## config.mk

```make
export PLATFORM = asap7
export DESIGN_NAME = tx_skp_inserter
export DESIGN_NICKNAME = d
export VERILOG_FILES = /design/src/rtl/tx_symbols_pkg.sv /design/src/rtl/skp_interval_timer.sv /design/src/rtl/tx_skp_inserter.sv
export SDC_FILE = /design/constraint.sdc
export NUM_CORES = 1
export LEC_CHECK = 0
export BUFFER_PORTS_ARGS = -buffer_cell BUFx2_ASAP7_75t_R
export CELL_PAD_IN_SITES_DETAIL_PLACEMENT = 0
export CELL_PAD_IN_SITES_GLOBAL_PLACEMENT = 2
export CORE_MARGIN = 1
export CORE_UTILIZATION = 31
export CORNER = TC
export CTS_CLUSTER_DIAMETER = 15
export DETAILED_ROUTE_END_ITERATION = 12
export PLACE_DENSITY = 0.74
export SYNTH_ARGS = -nofsm -noshare
export SYNTH_HDL_FRONTEND = slang
export SYNTH_SLANG_ARGS = --single-unit
```

## constraint.sdc

```tcl
# times in ps, capacitances in fF
create_clock -name tx_clk -period 300 [get_ports tx_clk]
set_input_delay 30 -clock tx_clk [delete_from_list [all_inputs] [get_ports tx_clk]]
set_output_delay 30 -clock tx_clk [all_outputs]
set_load 10 [all_outputs]
```

## src/rtl/tx_symbols_pkg.sv

```systemverilog
// tx_symbols_pkg: K-symbol codes and inserter state shared by the SKP insertion path
package tx_symbols_pkg;
  localparam logic [7:0] COM_SYM = 8'hBC;
  localparam logic [7:0] SKP_SYM = 8'h1C;
  typedef enum logic {PASS, SEND_SKP} state_t;
endpackage

```

## src/rtl/skp_interval_timer.sv

```systemverilog
// skp_interval_timer: free-running interval counter feeding a saturating count of owed ordered sets
module skp_interval_timer #(
  parameter int SKP_INTERVAL = 1180,
  parameter int MAX_PENDING = 3
) (
  input  logic tx_clk,
  input  logic rst,
  input  logic enable,
  input  logic consume,
  output logic pending_nz
);
  localparam int TW = $clog2(SKP_INTERVAL);
  localparam int PW = $clog2(MAX_PENDING + 1);
  logic [TW-1:0] timer;
  logic [PW-1:0] pending;
  logic req;
  assign req = enable && timer == TW'(SKP_INTERVAL - 1);
  assign pending_nz = pending != '0;
  always_ff @(posedge tx_clk) begin
    if (rst || !enable) begin
      timer <= '0;
      pending <= '0;
    end else begin
      timer <= req ? '0 : timer + 1'b1;
      pending <= consume && !req ? pending - 1'b1 :
                 req && !consume && pending != PW'(MAX_PENDING) ? pending + 1'b1 : pending;
    end
  end
endmodule

```

## src/rtl/tx_skp_inserter.sv

```systemverilog
// tx_skp_inserter: injects COM + SKP_COUNT x SKP ordered sets into the pre-8b/10b stream between packets
module tx_skp_inserter
  import tx_symbols_pkg::*;
#(
  parameter int SKP_INTERVAL = 1180,
  parameter int SKP_COUNT = 3,
  parameter int MAX_PENDING = 3
) (
  input  logic       tx_clk,
  input  logic       rst,
  input  logic       skp_enable,
  input  logic       tx_in_packet,
  input  logic [7:0] data_in,
  input  logic       data_k_in,
  input  logic       data_valid_in,
  output logic       data_ready,
  output logic [7:0] data_out,
  output logic       data_k_out,
  output logic       data_valid_out,
  output logic       skp_inserted
);
  localparam int CW = $clog2(SKP_COUNT + 1);
  state_t state;
  logic [CW-1:0] skp_cnt;
  logic pending_nz;
  logic start;
  assign start = state == PASS && pending_nz && skp_enable && !tx_in_packet;
  assign data_ready = !rst && state == PASS && !start;
  skp_interval_timer #(
    .SKP_INTERVAL(SKP_INTERVAL),
    .MAX_PENDING(MAX_PENDING)
  ) u_timer (
    .tx_clk(tx_clk),
    .rst(rst),
    .enable(skp_enable),
    .consume(start),
    .pending_nz(pending_nz)
  );
  always_ff @(posedge tx_clk) begin
    if (rst) begin
      state <= PASS;
      skp_cnt <= '0;
      data_out <= '0;
      data_k_out <= 1'b0;
      data_valid_out <= 1'b0;
      skp_inserted <= 1'b0;
    end else if (state == SEND_SKP) begin
      data_out <= SKP_SYM;
      data_k_out <= 1'b1;
      data_valid_out <= 1'b1;
      skp_inserted <= 1'b0;
      skp_cnt <= skp_cnt + 1'b1;
      if (skp_cnt == CW'(SKP_COUNT - 1)) state <= PASS;
    end else if (start) begin
      data_out <= COM_SYM;
      data_k_out <= 1'b1;
      data_valid_out <= 1'b1;
      skp_inserted <= 1'b1;
      skp_cnt <= '0;
      state <= SEND_SKP;
    end else begin
      skp_inserted <= 1'b0;
      data_valid_out <= data_valid_in;
      if (data_valid_in) begin
        data_out <= data_in;
        data_k_out <= data_k_in;
      end
    end
  end
endmodule

```

==> run_results.csv, run 1 <==
group,metric,value,unit
flow_run,drv_cap,0,
logic_synthesis,synth_nets,150,
placed_design,io_buffers,25,
sta,skew,5.30,ps
logic_synthesis,synth_area,17.4,um2
worst_setup_path,timing.reg2reg.setup_slack,16,ps
routing,drt-total-wl,309,um
logic_synthesis,ys_seq_area_frac,0.452,
power,fin_total_pwr,0.215,mW
sta,slew_headroom,0.748,
worst_setup_path,crit_slowest_cell,"DFFHQNx1",
global_routing,grt_use_total,0.0446,
global_routing,grt_pass1_wl,519,um
cells_and_area,nets,185,
worst_setup_path,crit_path_max_fanout,4,
routing,drtPass1Iterations,3,
sta,worst_slew_pin_slew,80.7,ps
logic_synthesis,ys_top_cells_by_area,"DFFHQNx1 45%, AND3x1 6.5%, NAND2x1 5.5%",
routing,ant_nets,0,
worst_setup_path,crit_chain,"OR5x1 -> OR3x1 -> OR3x1 -> XOR2x2 -> AND3x2",
routing,wire_per_inst,1.38,um
clock_tree,clk_pin_slew,48,ps
global_routing,grt_pass1_vias,1187,
logic_synthesis,ys_types,21,
die,pin_count,26,
worst_setup_path,max_stage_delay,71,ps
global_routing,grt-ovfl-total,0,
logic_synthesis,ys.flop_type,"DFFHQNx1",
status,status,"finished clean",
die,die_h,9.49,um
logic_synthesis,ys_ff_latch,27,
sta,maxSlewViolCount,0,
clock_tree,clk_path_buf_depth,2,
worst_setup_path,r2r_end,"u_timer.timer[9]$_SDFF_PP0_",
routing,drcViolationCount,0,
power,p_leak,19.7,nW
cells_and_area,area_growth,26.1,%
logic_synthesis,syn_inst,136,
worst_setup_path,arrival,326,ps
cells_and_area,final_cell_mix,"29 x BUFx2, 27 x DFFHQNx1, 21 x INVx1, 12 x AND3x1, 11 x NAND2x1",
clock_tree,cts_sinks,27,
die,die_area,90.1,um2
worst_setup_path,crit_path_frequent_cell,"OR3x1",
sta,fin_tns_setup,0,ps
sta,setup_viol,0,
clock_tree,clk_latency,52,ps
worst_hold_path,holdCritStartpoint,"data_k_in",
worst_setup_path,cp-start-kind,"register",
die,core_area,54.3,um2
cells_and_area,final_common_cell,"BUFx2",
cells_and_area,drive_above_1_share,0.388,
cells_and_area,fill_cells,287,
global_routing,grt_max_degree,20,
worst_setup_path,critPathKind,"register to register",
logic_synthesis,synth_top_cell_by_area,"DFFHQNx1",
clock_tree,cts_root_buf,"BUFx2",
logic_synthesis,ys_warn_count,1,
worst_hold_path,worst_hold_path.num_cells,3,
clock_tree,htreeDepth,1,
sta,period_share,0.948,
worst_setup_path,cp-end-kind,"register",
worst_setup_path,rr_startpoint,"u_timer.timer[3]$_SDFF_PP0_",
worst_hold_path,worst_hold_path.endpoint,"data_k_out$_SDFFE_PP0P_",
power,ir_worst_vdd,3.40,mV
routing,vias,1212,
cells_and_area,antennaDiodeCount,0,
sta,fmax,3520,MHz
clock_tree,cts_tree,"done",
logic_synthesis,syn_area_per_cell,0.128,um2
worst_setup_path,required,341,ps
routing,viasPerCell,5.41,
sta,fin_crit,284,ps
sta,final_hold_viol_count,0,
die,fp-row-count,27,
worst_setup_path,rr_worst_depth,5,
sta,rsz0062_at_grt,"no",
die,chipWidth,9.49,um
logic_synthesis,synth-async-reset-ratio,0,
clock_tree,numCtsBuffers,3,
logic_synthesis,synth_top_cell_area_share,0.452,
power,power_density,9790,mW/mm2
routing,drt_iter0_markers,27,
die,start_util,0.320,
worst_hold_path,hp-class,"input port to register",
placed_design,gp_congestion,0.501,
placed_design,dp_hpwl,236,um
## critical path, delay by kind of cell (launching register included)
family / cells / cell delay [ps]
and+or+nand+nor: 4 / 163
xor gates and xnor gates: 1 / 38
DFF: 1 / 71
## power by group
group,internal (mW),switching (mW)
registers,0.108,0.00134
logic,0.0113,0.0179
clock network,0.0434,0.0331
total,0.163,0.0523
## kinds of logic (layout without fill, tap and decap cells)
logic type | after synthesis | after routing | share of synthesized area
simple gates | 54 | 54 | 0.284
flops | 27 | 27 | 0.452
compound gates | 26 | 26 | 0.157
buf+inv | 25 | 59 | 0.0695
xor+xnor | 4 | 4 | 0.0369
## worst max path at each step
stage | start | endpoint | slack [ps] | cells past startpoint
after floorplan | u_timer.timer[0]$_SDFF_PP0_ | u_timer.timer[9]$_SDFF_PP0_ | 5 | 5
after global placement | u_timer.timer[3]$_SDFF_PP0_ | u_timer.timer[9]$_SDFF_PP0_ | 24 | 5
after detailed placement | u_timer.timer[3]$_SDFF_PP0_ | u_timer.timer[9]$_SDFF_PP0_ | 19 | 5
after CTS | u_timer.pending[1]$_SDFFE_PP0P_ | data_ready | 5 | 5
after global routing | u_timer.pending[1]$_SDFFE_PP0P_ | data_ready | 5 | 5
final | u_timer.timer[3]$_SDFF_PP0_ | u_timer.timer[9]$_SDFF_PP0_ | 16 | 5
## metal layers
layer | track usage | up-vias | routed length [um]
M3 | 0.0869 | 47 | 144
M1 | - | 520 | -
M7 | 0 | - | 0
M6 | 0 | 0 | 0
M5 | 0.0144 | 0 | 11
M4 | 0.0179 | 13 | 22
M2 | 0.0977 | 632 | 129
## cells in the mapped netlist (3+ instances only)
master and count:
OR2x2 3, BUFx2 4, OAI21x1 5, OA211x2 7, DFFHQNx1 27, AO21x1 7, NAND2x1 11, AND3x1 13
INVx1 21, NOR2x1 8, AND2x2 5, OA21x2 6, OR3x1 5
## state kept, by name (all words and copies together), names as in the netlist
name	flops
state	1
u_timer.timer	11
skp_cnt	2
data_valid_out	1
u_timer.pending	2
skp_inserted	1
data_k_out	1
data_out	8
## stage by stage
stage	util	cell area (um2)	std cells	hold WS (ps)	worst slack (ps)
after CTS	0.404	21.9	224	8.07	4.72
after floorplan	-	17.4	136	27.2	5.26
after global placement	0.386	21.0	216	47.8	23.8
after detailed placement	0.386	21.0	216	47.4	19.2
after global routing	0.404	22.0	224	6.31	5.23
final	0.404	22.0	224	9.82	15.7
## timing repair
action,4_1_cts,5_1_grt
hold buffers,2,0
hold endpoints to repair,1,0
resized for setup,0,2
setup buffers,2,0
endpoints found under the setup margin,1,1
## cell type report
type,instances,area [um2],area share
Timing Repair Buffer,34,2.60,0.118
Sequential cell,27,7.87,0.359
Tap cell,54,1.57,0.0717
Multi-Input combinational cell,84,8.34,0.380
Inverter,21,0.919,0.0418
Clock buffer,4,0.656,0.0299
Note: power is estimated with default switching activity, not from simulation.
==> inputs of run 2 (changes only) <==
CORE_UTILIZATION = 35   (was 31)
PLACE_DENSITY = 0.79   (was 0.74)
SKIP_CTS_REPAIR_TIMING = 1   (was not set)
clock period = 295 ps   (was 300 ps; I/O delays follow)
==> run 2 against run 1 <==
  * Combinational power is 3% higher
  * Sequential power hardly changed
  * Final area is 0.46% lower
  * Cell count is 1.3% lower
  * Core utilization is 5.7 points higher
  * Largest power group unchanged
  * Sequential cell count stayed put
  * Total power is 7.9% lower
  * Largest cell class unchanged
  * Hold slack better by 0.20 ps
  * Count of clock-buffer cells in the layout stayed put
==> run_results.csv, run 2 (synthesized netlist as in run 1, its figures left out) <==
group,metric,value,unit
placed_design,gp_congestion,0.519,
sta,fin_crit,283,ps
cells_and_area,regArea,7.87,um2
routing,wl_m3,138,um
sta,period_share,0.960,
cells_and_area,reg.largest.list,"u_timer.timer x11, data_out x8",
routing,drcViolationCount,0,
die,die_h,9.05,um
routing,vias,1236,
worst_hold_path,hp-class,"input port to register",
die,pin_count,26,
global_routing,grt_use_total,0.0481,
sta,slew_headroom,0.746,
global_routing,grt_max_degree,20,
die,fp-row-count,25,
status,status,"finished clean",
sta,maxSlewViolCount,0,
routing,drt_iter0_markers,27,
cells_and_area,final_cell_mix,"29 x BUFx2, 27 x DFFHQNx1, 21 x INVx1, 12 x AND3x1, 11 x NAND2x1",
cells_and_area,area_growth,25.5,%
worst_hold_path,holdCritStartpoint,"data_in[2]",
worst_setup_path,rr_startpoint,"u_timer.timer[3]$_SDFF_PP0_",
routing,wire_per_inst,1.37,um
clock_tree,cts_sinks,27,
die,core_area,47.4,um2
routing,drt-total-wl,303,um
clock_tree,clk_pin_slew,46,ps
sta,skew,5.29,ps
cells_and_area,drive_above_1_share,0.392,
sta,worst_slew_pin_slew,81.1,ps
power,ir_worst_vdd,2.50,mV
worst_setup_path,critPathKind,"register to output pin",
worst_setup_path,cp-start-kind,"register",
worst_setup_path,rr_worst_depth,5,
cells_and_area,final_common_cell,"BUFx2",
routing,viasPerCell,5.59,
worst_hold_path,worst_hold_path.endpoint,"data_out[2]$_SDFFE_PP0P_",
worst_setup_path,cp-end-kind,"output pin",
die,start_util,0.367,
routing,dr_wl_m4,20,um
worst_setup_path,required,266,ps
placed_design,io_buffers,25,
cells_and_area,fill_cells,253,
clock_tree,numCtsBuffers,3,
cells_and_area,nets,186,
clock_tree,clk_latency,51,ps
routing,drtPass1Iterations,3,
die,chipWidth,9.05,um
power,power_density,9060,mW/mm2
global_routing,grt_pass1_wl,497,um
sta,final_hold_viol_count,0,
die,die_area,81.9,um2
power,fin_total_pwr,0.198,mW
worst_setup_path,arrival,254,ps
clock_tree,cts_tree,"done",
sta,fin_hold_ws,10.0,ps
worst_setup_path,crit_path_max_fanout,5,
clock_tree,cts_root_buf,"BUFx2",
global_routing,grt_pass1_vias,1198,
routing,wl_m2,125,um
routing,ant_nets,0,
cells_and_area,largest_reg_flops,11,
cells_and_area,regMostFlops,"u_timer.timer",
placed_design,dp_hpwl,234,um
sta,fmax,3530,MHz
cells_and_area,multi_input_area,8.44,um2
clock_tree,htreeDepth,1,
worst_hold_path,worst_hold_path.num_cells,3,
sta,setup_viol,0,
power,p_leak,19.8,nW
placed_design,dpl.cell_count,213,
clock_tree,clk_path_buf_depth,2,
flow_run,drv_cap,0,
worst_setup_path,r2r_end,"u_timer.timer[9]$_SDFF_PP0_",
cells_and_area,stdcell_count,221,
worst_setup_path,timing.reg2reg.setup_slack,24,ps
cells_and_area,antennaDiodeCount,0,
global_routing,grt-ovfl-total,0,
## run 2: cell count changes in the layout (fill, tap and decap cells not counted), sizes merged
| cell | delta |
|---|---|
| BUF | +1 |
## run 2: area by class of cell
type,instances,area share
flip-flops and latches,27,0.360
repair buffers,35,0.125
multi-input cells,84,0.386
well taps,50,0.0667
clock buffers,4,0.0193
inverters,21,0.0420
## run 2: metal layers
layer,GRT usage,vias up
M4,0.0165,22
M3,0.0883,44
M2,0.109,646
M7,0,-
M6,0,0
M5,0.0216,2
M1,-,522
## run 2: power by group
group          switching, mW  total (mW)  internal (mW)
clock                 0.0320      0.0568         0.0248
combinational         0.0183      0.0300         0.0117
sequential           0.00137       0.111          0.110
## run 2: how the worst max path moves through the flow
stage | startpoint | endpoint | slack (ps) | cells past startpoint
3_3_place_gp | u_timer.timer[3]$_SDFF_PP0_ | u_timer.timer[9]$_SDFF_PP0_ | 28 | 5
6_report | u_timer.pending[0]$_SDFFE_PP0P_ | data_ready | 12 | 5
5_1_grt | u_timer.pending[0]$_SDFFE_PP0P_ | data_ready | -0.01 | 5
2_1_floorplan | u_timer.timer[0]$_SDFF_PP0_ | u_timer.timer[9]$_SDFF_PP0_ | 0.3 | 5
4_1_cts | u_timer.pending[1]$_SDFFE_PP0P_ | data_ready | -18 | 5
3_5_place_dp | u_timer.timer[3]$_SDFF_PP0_ | u_timer.timer[9]$_SDFF_PP0_ | 23 | 5
## run 2: worst max-delay path, stage by stage (launching register included)
cell and delay, ps:
DFFHQNx1 71, NAND2x1 29, AND3x4 34, NOR2x1 14
AND2x2 28, BUFx6f 24
## run 2: through the flow
stage | setup slack, ps | setup TNS [ps] | util | instance area, um2
2_1_floorplan | 0.263 | 0 | - | 17.4
3_3_place_gp | 27.7 | 0 | 0.442 | 20.9
3_5_place_dp | 23.3 | 0 | 0.442 | 20.9
4_1_cts | -18.2 | -18.2 | 0.450 | 21.3
5_1_grt | -0.0139 | -0.0139 | 0.461 | 21.9
6_report | 11.7 | 0 | 0.461 | 21.9
==> inputs of run 3 (changes only) <==
--- a/config.mk
+++ b/config.mk
@@ -14,4 +14,5 @@
 export CTS_CLUSTER_DIAMETER = 15
 export DETAILED_ROUTE_END_ITERATION = 12
+export MAX_ROUTING_LAYER = M5
 export PLACE_DENSITY = 0.79
 export SKIP_CTS_REPAIR_TIMING = 1
==> constraint.sdc (replaced) <==
# times in ps, capacitances in fF
create_clock -name tx_clk -period 295 [get_ports tx_clk]
set_input_delay 59 -clock tx_clk [delete_from_list [all_inputs] [get_ports tx_clk]]
set_output_delay 59 -clock tx_clk [all_outputs]
set_load 10 [all_outputs]
==> run 3 against run 2 <==
  * The run now ends with negative setup slack unresolved
  * Sequential share of layout area fell by 0.80 points
  * Final area up 2.3%
  * First-iteration DRC count rose by 15%
  * Combinational power grew 1%
  * Via count grew 0.16%
  * Fmax fell by 5.2%
  * Critical path depth is the same
  * Hold slack got worse by 3.2 ps
  * Setup slack got worse by 16 ps
  * Sequential cell count unchanged
  * Critical path type unchanged
  * Critical endpoint unchanged
==> run_results.csv, run 3 (synthesized netlist as in run 1, its figures left out) <==
group,metric,value,unit
clock_tree,htreeDepth,1,
power,power.internal,0.166,mW
sta,maxSlewViolCount,0,
global_routing,grt_use_total,0.0628,
worst_setup_path,cp-startpoint,"u_timer.pending[0]$_SDFFE_PP0P_",
status,violations,"negative setup slack",
worst_hold_path,worst_hold_path.num_cells,2,
worst_setup_path,arrival,240,ps
worst_setup_path,critPathKind,"register to output pin",
placed_design,placed_cell_area,21.0,um2
cells_and_area,largest_reg_flops,11,
worst_hold_path,hp-class,"input port to register",
power,p_sw_frac,0.248,
worst_setup_path,rr_worst_depth,5,
worst_setup_path,required,236,ps
die,die_area,81.9,um2
routing,dr_wl_m4,15,um
clock_tree,clk_path_buf_depth,2,
cells_and_area,multi_input_area,8.56,um2
power,seq_power_share,0.504,
die,core_area,47.4,um2
power,power.share.clock,0.358,
placed_design,dpl.cell_count,214,
power,p_leak,20.8,nW
sta,slew_headroom,0.752,
placed_design,gp_congestion,0.524,
global_routing,grt_pass1_vias,1170,
cells_and_area,fill_cells,259,
die,chipWidth,9.05,um
cells_and_area,regArea,7.87,um2
sta,final_hold_viol_count,0,
sta,fin_hold_ws,6.79,ps
status,status,"finished, violations left",
worst_setup_path,crit_slowest_cell,"DFFHQNx1",
cells_and_area,stdcell_count,221,
routing,drt-total-wl,303,um
worst_hold_path,holdCritStartpoint,"rst",
clock_tree,cts_root_buf,"BUFx2",
power,p_comb_frac,0.138,
clock_tree,cts_sinks,27,
sta,fmax,3350,MHz
global_routing,grt-ovfl-total,0,
cells_and_area,area_growth,28.4,%
sta,rsz0062_at_grt,"yes",
clock_tree,cts_tree,"done",
die,die_h,9.05,um
sta,worst_slew_pin_slew,79.5,ps
power,ir_worst_vdd,2.75,mV
cells_and_area,nets,186,
cells_and_area,post-route-util,0.472,
cells_and_area,regMostFlops,"u_timer.timer",
worst_setup_path,rr_startpoint,"u_timer.timer[3]$_SDFF_PP0_",
routing,wl_m2,137,um
power,power_density,9880,mW/mm2
sta,fin_crit,299,ps
routing,drtPass1Iterations,2,
placed_design,dp_hpwl,228,um
global_routing,grt_max_degree,20,
routing,drcViolationCount,0,
flow_run,drv_cap,0,
worst_setup_path,max_stage_delay,68,ps
die,pin_count,26,
sta,period_share,1.01,
clock_tree,clk_pin_slew,51,ps
routing,wire_per_inst,1.37,um
routing,ant_nets,0,
routing,wl_m3,138,um
global_routing,grt_pass1_wl,503,um
clock_tree,clk_latency,53,ps
cells_and_area,reg.largest.list,"u_timer.timer x11, data_out x8",
sta,skew,6.15,ps
die,start_util,0.367,
worst_setup_path,cp-end-kind,"output pin",
cells_and_area,final_cell_mix,"27 x BUFx2, 27 x DFFHQNx1, 21 x INVx1, 12 x AND3x1, 11 x NAND2x1",
worst_setup_path,cp-start-kind,"register",
power,switching_power,0.0547,mW
sta,layout_setup_ws,-3.88,ps
die,fp-row-count,25,
routing,vias,1238,
cells_and_area,final_area,22.4,um2
routing,viasPerCell,5.60,
placed_design,io_buffers,25,
routing,drt_iter0_markers,31,
power,fin_total_pwr,0.221,mW
sta,setup_viol,1,
worst_setup_path,crit_path_max_fanout,4,
cells_and_area,drive_above_1_share,0.398,
cells_and_area,antennaDiodeCount,0,
clock_tree,numCtsBuffers,3,
placed_design,post-place-ws,24.1,ps
sta,fin_tns_setup,-3.88,ps
worst_setup_path,crit_chain,"NAND2x1 -> AND3x4 -> NOR2x2 -> AND2x4 -> BUFx12f",
[run 3: power groups by stage]
| stage | clock network, mW | registers (mW) | logic [mW] |
|---|---|---|---|
| floorplan | 0 | 0.117 | 0.0212 |
| global placement | 0 | 0.116 | 0.0291 |
| detailed placement | 0 | 0.116 | 0.0293 |
| CTS | 0.0802 | 0.111 | 0.0294 |
| global route | 0.0823 | 0.112 | 0.0316 |
| finish | 0.0791 | 0.111 | 0.0304 |
[run 3: path summary, 6_finish.rpt]
kind / end / slack [ps]
worst max register to register: u_timer.timer[9]$_SDFF_PP0_ / 21
worst min register to register: u_timer.timer[4]$_SDFF_PP0_ / 68
worst min-delay path: skp_cnt[0]$_SDFFE_PP0P_ / 7
worst max-delay path: data_ready / -4
[run 3: area by class of cell]
| type | instances | share of cell area |
|---|---|---|
| clock buffer | 4 | 0.0294 |
| multi-input combinational | 84 | 0.383 |
| timing repair buffer | 35 | 0.129 |
| tap | 50 | 0.0652 |
| sequential | 27 | 0.352 |
| inverter | 21 | 0.0411 |
[run 3: worst max-delay path: cells and delay by family, from the launching register on]
kind | cells | cell delay (ps)
DFF | 1 | 68
buffers and inverters | 1 | 21
and+or+nand+nor | 4 | 96
[run 3: per-layer routing]
metal | track usage | vias up | share of wire
M1 | - | 522 | -
M2 | 0.116 | 648 | 0.45
M3 | 0.0895 | 48 | 0.46
M4 | 0.0145 | 20 | 0.050
M5 | 0.0157 | 0 | 0.036
M6 | - | 0 | 0
M7 | - | - | 0
